<file path="src/rtl/nanov_serial_alu.sv">
// Digit-serial RV32-style ALU: XLEN bits processed DIGIT_W bits per cycle.
// Define NANOV_SERIAL_ALU_SHIFT_EN to add the bit-serial SLL/SRL/SRA path.
module nanov_serial_alu #(
    parameter int XLEN    = 32,
    parameter int DIGIT_W = 1
) (
    input  logic            clk,
    input  logic            rstn,
    input  logic            start,
    input  logic [3:0]      op,
    input  logic [XLEN-1:0] a,
    input  logic [XLEN-1:0] b,
    output logic            busy,
    output logic            done,
    output logic [XLEN-1:0] d
);

    localparam int N  = XLEN / DIGIT_W;
    localparam int CW = (XLEN > 1) ? $clog2(XLEN) : 1;

`ifdef NANOV_SERIAL_ALU_SHIFT_EN
    typedef enum logic [1:0] {IDLE = 2'd0, RUN = 2'd1, SHIFT = 2'd2} state_t;
`else
    typedef enum logic {IDLE = 1'b0, RUN = 1'b1} state_t;
`endif

    state_t state, state_nx;

    logic [3:0]         op_q;
    logic [XLEN-1:0]    sa;
    logic [XLEN-1:0]    sb;
    logic [XLEN-1:0]    acc;
    logic               carry;
    logic [CW-1:0]      cnt;

    logic               last_dig;
    logic               fin;
    logic               is_shift;
    logic [DIGIT_W-1:0] a_dig;
    logic [DIGIT_W-1:0] b_dig;
    logic [DIGIT_W-1:0] b_eff;
    logic [DIGIT_W:0]   sum;
    logic [DIGIT_W-1:0] res_dig;
    logic [XLEN-1:0]    acc_nx;
    logic [XLEN-1:0]    run_d;
    logic               slt_bit;
    logic               sltu_bit;

    assign last_dig = (cnt == CW'(N - 1));

`ifdef NANOV_SERIAL_ALU_SHIFT_EN
    logic            sh_last;
    logic [XLEN-1:0] sh_nx;
    logic [XLEN-1:0] sh_d;

    assign is_shift = (op[1:0] == 2'b01);
    // cnt holds the remaining shift amount while in SHIFT
    assign sh_last  = (cnt <= CW'(1));

    always_comb begin
        sh_nx = sa << 1;
        if (op_q[2]) begin
            sh_nx = op_q[3] ? {sa[XLEN-1], sa[XLEN-1:1]} : (sa >> 1);
        end
        sh_d = (cnt == '0) ? sa : sh_nx;
    end
`else
    assign is_shift = 1'b0;
`endif

    // state register
    always_ff @(posedge clk) begin
        if (!rstn) begin
            state <= IDLE;
        end else begin
            state <= state_nx;
        end
    end

    // next-state logic
    always_comb begin
        state_nx = state;
        case (state)
            IDLE: begin
                if (start) begin
`ifdef NANOV_SERIAL_ALU_SHIFT_EN
                    state_nx = is_shift ? SHIFT : RUN;
`else
                    state_nx = RUN;
`endif
                end
            end
            RUN: begin
                if (last_dig) state_nx = IDLE;
            end
`ifdef NANOV_SERIAL_ALU_SHIFT_EN
            SHIFT: begin
                if (sh_last) state_nx = IDLE;
            end
`endif
            default: state_nx = IDLE;
        endcase
    end

    // output logic
    always_comb begin
        busy = (state != IDLE);
        fin  = (state == RUN) && last_dig;
`ifdef NANOV_SERIAL_ALU_SHIFT_EN
        if (state == SHIFT) fin = sh_last;
`endif
    end

    // digit datapath: compares and SUB run on a + ~b + 1
    always_comb begin
        a_dig    = sa[DIGIT_W-1:0];
        b_dig    = sb[DIGIT_W-1:0];
        b_eff    = (op_q[3] | op_q[1]) ? ~b_dig : b_dig;
        sum      = {1'b0, a_dig} + {1'b0, b_eff} + {{DIGIT_W{1'b0}}, carry};
        res_dig  = '0;
        case (op_q[2:0])
            3'b000:  res_dig = sum[DIGIT_W-1:0];
            3'b100:  res_dig = a_dig ^ b_dig;
            3'b110:  res_dig = a_dig | b_dig;
            3'b111:  res_dig = a_dig & b_dig;
            default: res_dig = '0;
        endcase
        acc_nx   = {res_dig, acc[XLEN-1:DIGIT_W]};
        slt_bit  = (a_dig[DIGIT_W-1] != b_dig[DIGIT_W-1]) ?
                   a_dig[DIGIT_W-1] : sum[DIGIT_W-1];
        sltu_bit = ~sum[DIGIT_W];
        case (op_q[2:0])
            3'b010:  run_d = {{(XLEN-1){1'b0}}, slt_bit};
            3'b011:  run_d = {{(XLEN-1){1'b0}}, sltu_bit};
            default: run_d = acc_nx;
        endcase
    end

    always_ff @(posedge clk) begin
        if (!rstn) begin
            op_q  <= '0;
            sa    <= '0;
            sb    <= '0;
            acc   <= '0;
            carry <= 1'b0;
            cnt   <= '0;
            done  <= 1'b0;
            d     <= '0;
        end else begin
            done <= fin;
            case (state)
                IDLE: begin
                    if (start) begin
                        op_q  <= op;
                        sa    <= a;
                        sb    <= b;
                        acc   <= '0;
                        carry <= ~op[2] & (op[1] | op[3]);
                        cnt   <= is_shift ? b[CW-1:0] : '0;
                    end
                end
                RUN: begin
                    sa    <= sa >> DIGIT_W;
                    sb    <= sb >> DIGIT_W;
                    acc   <= acc_nx;
                    carry <= sum[DIGIT_W];
                    cnt   <= cnt + CW'(1);
                    if (last_dig) begin
                        d     <= run_d;
                        cnt   <= '0;
                        carry <= 1'b0;
                    end
                end
`ifdef NANOV_SERIAL_ALU_SHIFT_EN
                SHIFT: begin
                    if (cnt != '0) begin
                        sa  <= sh_nx;
                        cnt <= cnt - CW'(1);
                    end
                    if (sh_last) begin
                        d   <= sh_d;
                        cnt <= '0;
                    end
                end
`endif
                default: ;
            endcase
        end
    end

endmodule

</file>
<file path="config.mk">
export PLATFORM = ihp-sg13g2
export DESIGN_NAME = nanov_serial_alu
export DESIGN_NICKNAME = d
export VERILOG_FILES = /design/src/rtl/nanov_serial_alu.sv
export SDC_FILE = /design/constraint.sdc
export NUM_CORES = 1
export LEC_CHECK = 0
export BUFFER_PORTS_ARGS = -buffer_cell sg13g2_buf_2
export CAP_MARGIN = 5
export CORE_MARGIN = 24
export CORE_UTILIZATION = 56
export CTS_BUF_LIST = sg13g2_buf_4
export DETAILED_ROUTE_END_ITERATION = 8
export PLACE_DENSITY = 0.8
export SETUP_SLACK_MARGIN = 0.2
export SYNTH_ARGS = -nofsm -noshare
export SYNTH_HDL_FRONTEND = slang
export SYNTH_SLANG_ARGS = --single-unit
export TNS_END_PERCENT = 10
</file>
<file path="constraint.sdc">
create_clock -name clk -period 2.95 [get_ports clk]
set_input_delay 0.59 -clock clk [delete_from_list [all_inputs] [get_ports clk]]
set_output_delay 0.59 -clock clk [all_outputs]
set_load 0.02 [all_outputs]
</file>
==> qor.txt, run 1 <==
outcome - finished, violations left
failing checks - fanout limit
# clock sinks - 139
Worst R2R Path Depth - 6
largest cells by area after synthesis - dfrbpq_1, a21oi_1, nand2_1
relative slew slack - 84.4%
largest net degree at the start of global routing - 17
Hold Vio Cnt, Final - 0
CP Max Fanout - 8
RSZ-0062 raised after global routing - false
synth unique cells - 31
Area Growth Syn to Fin - 20.9%
final setup violation count - 0
share of cells above drive strength 1 - 15.5%
Slew Limit Fails - 0
Antenna Nets Post-Route - 0
GRT overflow - 0
initial DRC count - 379
Post-DP HPWL - 17.9 mm
Pwr Total - 4.02 mW
CP arrival - 1.07 ns
hold_buf cts - 0
post-synthesis cell area - 12,500 sq um
register bit total from synthesis - 139
worst setup path class - flip-flop to output pin
vias per std cell - 5.43
Remaining DRCs - 0
Worst Tran Pin Value - 0.391 ns
setup bufs post-CTS - 0
vias - 5,636
hold path start - sb[31]
Tcrit/Tclk final - 56.3%
gpl congestion - 0.521
core area - 21,400 sq um
most area-hungry cell type in the Yosys netlist - dfrbpq_1
n_diodes - 0
first-pass GRT wire length - 37.3 mm
Synth Instances - 720
worst vdd ir - 0.00372 V
Final Skew - 0.0129 ns
Worst Path Required - 2.36 ns
static leakage - 460 nW
Worst Hold Depth - 2
die area - 38,900 sq um
clock root cell - buf_4
sequential fraction of the synthesis area - 54.5%
Period minus WS final - 1.66 ns
clk slew on worst S/H paths - 0.04 ns
Max Cap Viol - 0
Power Density - 266 nW/um^2
Die Y - 197 microns
Net count, final - 1,100
Total GRT Usage - 8.06%
top_reg_cell synth - dfrbpq_1
Tapcell Cnt - 0
Critical R2R Launch - cnt[1]
number of global-route vias before repair - 5,888
Worst setup EP type - output pin
Hold Path Class - flip-flop to flip-flop
DR WL/cell - 22.4 microns
Die W - 197 microns
share of the synthesized area in the top cell type - 54.5%
CTS Buf Count - 49
CP Launch Type - flip-flop
initial antenna violation count - 0
FMAX - 602 MHz
number of I/O port buffers - 104
sum of negative setup slack - 0 ns
CTS-repair resized insts - 0
H-tree Lvls - 5
Synth warnings - 1
fill count - 1,060
Initial Utilization - 58.2%
# IOs - 105
final WL - 23.2 mm
final core occ - 70.4%
Synth Area per Inst - 17.3 sq um
latest clock arrival within the worst-skew pair - 0.38 ns
Critical path origin - busy
DR pass1 iterations - 4
CTS tree - built
max-fanout violation count - 1
clock buffer depth - 3
num rows - 38
## logic make-up after synthesis
| family | synth area share (%) |
|---|---|
| compound gates | 13.4 |
| xor+xnor | 0.465 |
| buf+inv | 5.99 |
| flops | 54.5 |
| mux | 9.01 |
| other cells | 0.0581 |
| simple gates | 16.5 |
## power breakdown
part           switching (mW)  internal, mW
clock network           0.499         0.616
logic                   0.147         0.113
registers              0.0264          2.62
total                   0.672          3.35
## final timing paths
| path | to | slack, ns |
|---|---|---|
| hold / removal | sb[30] | 0.29 |
| setup / recovery | busy | 1.29 |
| setup reg to reg | d[2] | 1.32 |
| hold reg to reg | sb[30] | 0.29 |
## worst max-delay path, cell delays in order, from the launching register on
cell      delay [ns]
dfrbpq_1        0.34
buf_1           0.22
buf_2           0.15
## per-stage QoR
stage               hold slack, ns  cell area, sq um  std cells  setup WS [ns]
floorplan                    0.270             13500        858           1.68
global placement             0.279             14300        978           1.17
detailed placement           0.283             14300        978           1.13
CTS                          0.294             15100       1038           1.26
global route                 0.305             15100       1038           1.15
finish                       0.294             15100       1038           1.29
## cells in the final DEF, fill, tap and decap left out, types with 38 or more instances in the layout
cell type / count
buf_2: 105
o21ai_1: 38
mux2_1: 62
nand2_1: 165
nand3_1: 62
buf_4: 49
a21oi_1: 139
buf_1: 82
tiehi: 139
dfrbpq_1: 139
## cell usage after synthesis (all sizes together), types with 2 or more instances
| library cell | count |
|---|---|
| inv | 6 |
| or2 | 5 |
| xor2 | 2 |
| a221oi | 4 |
| xnor2 | 2 |
| a21oi | 139 |
| nand2 | 166 |
| nand4 | 2 |
| nand3 | 62 |
| dfrbpq | 139 |
| o21ai | 38 |
| buf | 67 |
| nor3 | 4 |
| nand2b | 6 |
| nand3b | 2 |
| nor2 | 8 |
| mux2 | 62 |
## registers in the layout, summed over array words and instances, names as in the netlist
signal	count
acc	31
busy	1
carry	1
cnt	5
d	32
done	1
op_q	4
sa	32
sb	32
## area by class of cell
class,count,area (sq um),area share [%]
sequential,139,6810,45.1
multi-input combinational,507,4920,32.6
timing repair buffer,187,1550,10.2
tie,139,1010,6.68
clock buffer,49,711,4.71
clock inverter,11,59.9,0.396
inverter,6,41.7,0.276
## metal layers
metal	vias up	routed length [microns]	global-route usage, %	share of wire (%)
Metal2	2456	12900	20.7	55
Metal5	-	5	0	0.022
Metal4	2	513	0.0227	2.2
Metal1	3070	-	-	-
Metal3	108	9820	12.4	42
Power figures use the tool's default switching activity.
==> run 2, diff against run 1 <==
Clock period 2.95 ns to 1.6 ns, I/O delays scaled along.
==> qor.txt, run 2 (same netlist as run 1, synthesis figures left out) <==
Die Y - 197 microns (unchanged)
Power Density - 487 nW/um^2 (was 266 nW/um^2)
Total GRT Usage - 7.98% (was 8.06%)
vias - 5,611 (was 5,636)
hold_buf cts - 0 (unchanged)
gpl congestion - 0.516 (was 0.521)
relative slew slack - 91.4% (was 84.4%)
Worst R2R Path Depth - 6 (unchanged)
initial DRC count - 350 (was 379)
Worst setup EP type - output pin (unchanged)
# IOs - 105 (unchanged)
final WL - 22.9 mm (was 23.2 mm)
share of cells above drive strength 1 - 16.5% (was 15.5%)
clk slew on worst S/H paths - 0.04 ns (about the same)
DR WL/cell - 21.8 microns (was 22.4 microns)
CP arrival - 0.97 ns (was 1.07 ns)
CP Max Fanout - 8 (unchanged)
Pwr Total - 7.40 mW (was 4.02 mW)
max-fanout violation count - 1 (unchanged)
outcome - finished, violations left (unchanged)
static leakage - 457 nW (was 460 nW)
CTS Buf Count - 49 (unchanged)
first-pass GRT wire length - 36.4 mm (was 37.3 mm)
Worst Path Required - 1.28 ns (was 2.36 ns)
worst vdd ir - 0.00559 V (was 0.00372 V)
num rows - 38 (unchanged)
Area Growth Syn to Fin - 21.6% (was 20.9%)
Max Cap Viol - 0 (unchanged)
largest net degree at the start of global routing - 17 (unchanged)
Final Skew - 0.00667 ns (was 0.0129 ns)
largest registers - d x32, sa x32, sb x32 (unchanged)
Period minus WS final - 1.29 ns
FMAX - 774 MHz
Hold Vio Cnt, Final - 0 (unchanged)
CTS tree - built (unchanged)
setup slack after layout - 0.308 ns (was 1.29 ns)
Initial Utilization - 58.2% (unchanged)
sum of negative setup slack - 0 ns (unchanged)
final setup violation count - 0 (unchanged)
Net count, final - 1,109 (was 1,100)
initial antenna violation count - 0 (unchanged)
Remaining DRCs - 0 (unchanged)
GRT overflow - 0 (unchanged)
H-tree Lvls - 5 (unchanged)
number of I/O port buffers - 104 (unchanged)
most frequent cells in the layout - nand2_1, a21oi_1, dfrbpq_1, tiehi, buf_2 (unchanged)
n_diodes - 0 (unchanged)
die area - 38,900 sq um (unchanged)
pre-CTS WS - 0.232 ns (was 1.13 ns)
Worst Tran Pin Value - 0.215 ns (was 0.391 ns)
number of global-route vias before repair - 5,800 (was 5,888)
# clock sinks - 139 (unchanged)
DR pass1 iterations - 4 (unchanged)
Worst Hold Depth - 3 (was 2)
clock buffer depth - 3 (unchanged)
Die W - 197 microns (unchanged)
Tcrit/Tclk final - 80.7%
RSZ-0062 raised after global routing - false (unchanged)
worst setup path class - flip-flop to output pin (unchanged)
CP Launch Type - flip-flop (unchanged)
commonest non-fill, non-tap cell in the layout - nand2_1 (unchanged)
Hold Path Class - primary input to flip-flop (was flip-flop to flip-flop)
fill count - 1,050 (was 1,060)
failing checks - fanout limit (unchanged)
Slew Limit Fails - 0 (unchanged)
vias per std cell - 5.36 (was 5.43)
core area - 21,400 sq um (unchanged)
Antenna Nets Post-Route - 0 (unchanged)
Final Hold Slack - 0.106 ns (was 0.294 ns)
latest clock arrival within the worst-skew pair - 0.39 ns (was 0.38 ns)
Tapcell Cnt - 0 (unchanged)
clock root cell - buf_4 (unchanged)
Post-DP HPWL - 17.4 mm (was 17.9 mm)
-- run 2: cell types whose count changed in the layout (fill, tap and decap cells not counted) --
cell	delta
buf_1	-3
buf_2	+12
-- run 2: where the power goes --
part,internal (mW),total [mW],switching (mW)
Clock,1.14,2.04,0.902
Sequential,4.83,4.87,0.0449
Combinational,0.213,0.486,0.273
-- run 2: stage by stage --
step                      cells  util [%]  cell area, sq um
final                      1047      70.8             15200
after global routing       1047      70.8             15200
after CTS                  1044      70.7             15200
after detailed placement    984      67.1             14400
after global placement      984      67.1             14400
after floorplan             858         -             13500
-- run 2: cell type report --
type	instances	area, sq um	area share [%]
Clock buffer	49	711	4.68
Clock inverter	11	59.9	0.394
Inverter	6	41.7	0.275
Multi-Input combinational cell	507	4920	32.4
Sequential cell	139	6810	44.8
Tie cell	139	1010	6.64
Timing Repair Buffer	196	1630	10.8
-- run 2: path summary, 6_finish.rpt --
kind           from       to  slack (ns)
min           op[2]  op_q[2]        0.11
max            busy     busy        0.31
min reg2reg  sa[17]   sa[16]        0.29
max reg2reg    busy   sa[27]        0.32
-- run 2: layer usage --
layer / vias up / track usage [%] / wire (microns)
Metal4: 2 / 0 / 463
Metal3: 89 / 12.3 / 9760
Metal5: - / 0 / 4
Metal1: 3088 / - / -
Metal2: 2432 / 20.5 / 12600
-- run 2: repair_timing --
action,in CTS,in global routing
setup endpoints to repair,1,25
cloned,0,0
endpoints found under the hold margin,0,0
resized for setup,0,1
setup buffers,0,3
pin swaps,1,2
-- run 2: critical path, cell delays in order, from the launching register on --
cell and delay, ns:
dfrbpq_1 0.28, buf_2 0.18, buf_2 0.13
==> run 3, diff against run 2 <==
Settings changed: ABC_AREA set to 1, CORE_UTILIZATION 56 to 52, PLACE_DENSITY 0.8 to 0.79.
Clock period 1.6 ns to 1.1 ns, I/O delays scaled along.
==> qor.txt, run 3 <==
top cells by count, synth - dfrbpq_1, nand2_1, a21oi_1 (was nand2_1, a21oi_1, dfrbpq_1)
Worst setup EP type - flip-flop (was output pin)
Worst Path Required - 1.36 ns (was 1.28 ns)
initial antenna violation count - 0 (unchanged)
DR WL/cell - 24.2 microns (was 21.8 microns)
CP Launch Type - flip-flop (unchanged)
Area Growth Syn to Fin - 44.2% (was 21.6%)
commonest non-fill, non-tap cell in the layout - tiehi (was nand2_1)
Final Hold Slack - 0.0228 ns (was 0.106 ns)
relative slew slack - 92.2% (was 91.4%)
Placed Instances - 927 (was 984)
Die W - 196 microns (was 197 microns)
top_reg_cell synth - dfrbpq_1 (unchanged)
max-fanout violation count - 1 (unchanged)
share of cells above drive strength 1 - 28.3% (was 16.5%)
Tcrit/Tclk final - 99.8%
failing checks - fanout limit (unchanged)
Die Y - 196 microns (was 197 microns)
Period minus WS final - 1.10 ns
clk slew on worst S/H paths - 0.05 ns (was 0.04 ns)
sequential fraction of the synthesis area - 59.9% (was 54.5%)
Synth Area per Inst - 17.5 sq um (was 17.3 sq um)
FMAX - 911 MHz
vias per std cell - 5.61 (was 5.36)
latest clock arrival within the worst-skew pair - 0.39 ns (about the same)
vias - 5,845 (was 5,611)
outcome - finished, violations left (unchanged)
share of the synthesized area in the top cell type - 59.9% (was 54.5%)
H-tree Lvls - 5 (unchanged)
final WL - 25.2 mm (was 22.9 mm)
Synth warnings - 1 (unchanged)
Antenna Nets Post-Route - 0 (unchanged)
Remaining DRCs - 0 (unchanged)
largest net degree at the start of global routing - 17 (unchanged)
CTS Buf Count - 49 (unchanged)
Metal4 wire length - 1.45 mm (was 463 microns)
die area - 38,400 sq um (was 38,900 sq um)
wl on Metal2 - 14.0 mm (was 12.6 mm)
count leader, synth - dfrbpq_1 (was nand2_1)
Slew Limit Fails - 0 (unchanged)
Final Skew - 0.0167 ns (was 0.00667 ns)
largest registers - d x32, sa x32, sb x32 (unchanged)
gpl congestion - 0.525 (was 0.516)
largest cells by area after synthesis - dfrbpq_1, nand2_1, a22oi_1 (was dfrbpq_1, a21oi_1, nand2_1)
static leakage - 448 nW (was 457 nW)
Initial Utilization - 53.5% (was 58.2%)
Total GRT Usage - 7.57% (was 7.98%)
DR pass1 iterations - 5 (was 4)
clock buffer depth - 3 (unchanged)
top sig layer - Metal5 (unchanged)
CP Max Fanout - 4 (was 8)
number of global-route vias before repair - 5,597 (was 5,800)
area of placed instances - 13,700 sq um (was 14,400 sq um)
pre-CTS WS - 0.0283 ns (was 0.232 ns)
Tapcell Cnt - 0 (unchanged)
Synth Instances - 651 (was 720)
Post-DP HPWL - 16.4 mm (was 17.4 mm)
initial DRC count - 474 (was 350)
number of I/O port buffers - 104 (unchanged)
Worst Tran Pin Value - 0.195 ns (was 0.215 ns)
Pwr Total - 11.0 mW (was 7.40 mW)
# IOs - 105 (unchanged)
Hold Vio Cnt, Final - 0 (unchanged)
final setup violation count - 0 (unchanged)
setup slack after layout - 0.00273 ns (was 0.308 ns)
fin cells - 1,041 (was 1,047)
RSZ-0062 raised after global routing - true (was false)
worst setup path class - flip-flop to flip-flop (was flip-flop to output pin)
GRT overflow - 0 (unchanged)
# clock sinks - 139 (unchanged)
Metal3 Wirelength - 9.70 mm (was 9.76 mm)
Hold Path Class - primary input to flip-flop (unchanged)
Net count, final - 1,103 (was 1,109)
clock root cell - buf_4 (unchanged)
register bit total from synthesis - 139 (unchanged)
final core occ - 77.2% (was 70.8%)
most area-hungry cell type in the Yosys netlist - dfrbpq_1 (unchanged)
core area - 21,200 sq um (was 21,400 sq um)
num rows - 38 (unchanged)
fill count - 803 (was 1,050)
worst vdd ir - 0.00647 V (was 0.00559 V)
n_diodes - 0 (unchanged)
fin area - 16,400 sq um (was 15,200 sq um)
sum of negative setup slack - 0 ns (unchanged)
CP arrival - 1.36 ns (was 0.97 ns)
synth unique cells - 29 (was 31)
post-synthesis cell area - 11,400 sq um (was 12,500 sq um)
most frequent cells in the layout - tiehi, dfrbpq_1, buf_2 (was nand2_1, a21oi_1, dfrbpq_1, tiehi, buf_2)
first-pass GRT wire length - 34.4 mm (was 36.4 mm)
CTS tree - built (unchanged)
Max Cap Viol - 0 (unchanged)
Power Density - 672 nW/um^2 (was 487 nW/um^2)
run 3: cell count changes in the layout (fill, tap and decap cells not counted), sizes merged, moves of 26 or more:
cell	before	now
a21oi	139	102
mux2	62	0
nand3	62	4
nor2	8	66
nand2	166	140
o21ai	38	12
a22oi	1	89
dlygate4sd3	0	42
run 3: path summary, 6_finish.rpt:
path | startpoint | endpoint | slack [ns] | depth (start not counted)
worst min register to register | acc[22] | acc[22] | 0.30 | 2
worst min-delay path | a[1] | sa[1] | 0.02 | 3
worst max register to register | cnt[0] | d[7] | 0.003 | 9
worst max-delay path | cnt[0] | d[7] | 0.003 | 9
run 3: metal layers:
metal	track usage, %	up-vias
Metal5	0	-
Metal4	0.0687	10
Metal3	11.7	262
Metal2	19.3	2574
Metal1	-	2999
run 3: logic make-up (layout without fill, tap and decap cells):
logic type                count (synthesis)  in the layout  synth area share (%)
and+or+nand+nor                         226            226                  15.2
AOI/OAI and AO/OA                       208            208                  18.2
DFF                                     139            139                  59.9
buffers and inverters                    74            326                  6.27
xor gates and xnor gates                  3              3                 0.383
other                                     1            139                0.0638
run 3: cell type report:
class                           instances  area (sq um)  area share [%]
Multi-Input combinational cell        437          4060            24.7
Timing Repair Buffer                  245          3590            21.9
Clock buffer                           49           711            4.34
Tie cell                              139          1010            6.15
Sequential cell                       139          6830            41.7
Clock inverter                         11          59.9           0.365
Inverter                               21           143           0.874
run 3: timing repair:
action / 4_1_cts / 5_1_grt
gates resized for setup: 16 / 135
hold buffers: 2 / 40
pin swaps: 3 / 33
endpoints found under the hold margin: 2 / 40
setup buffers: 9 / 3
endpoints found under the setup margin: 144 / 171
cloned: 0 / 0
run 3: worst max-delay path, stage by stage (launching register included):
cell and delay (ns):
dfrbpq_2 0.19, nand2_2 0.06, nor2b_2 0.06, nand2_2 0.06, nor2_2 0.10, nand2_2 0.12
buf_8 0.12, buf_2 0.09, a22oi_1 0.11, nor2_1 0.06
run 3: where the power goes:
group / switching, mW / internal, mW
clock: 1.34 / 1.65
sequential: 0.0595 / 7.02
combinational: 0.463 / 0.491
total: 1.86 / 9.16
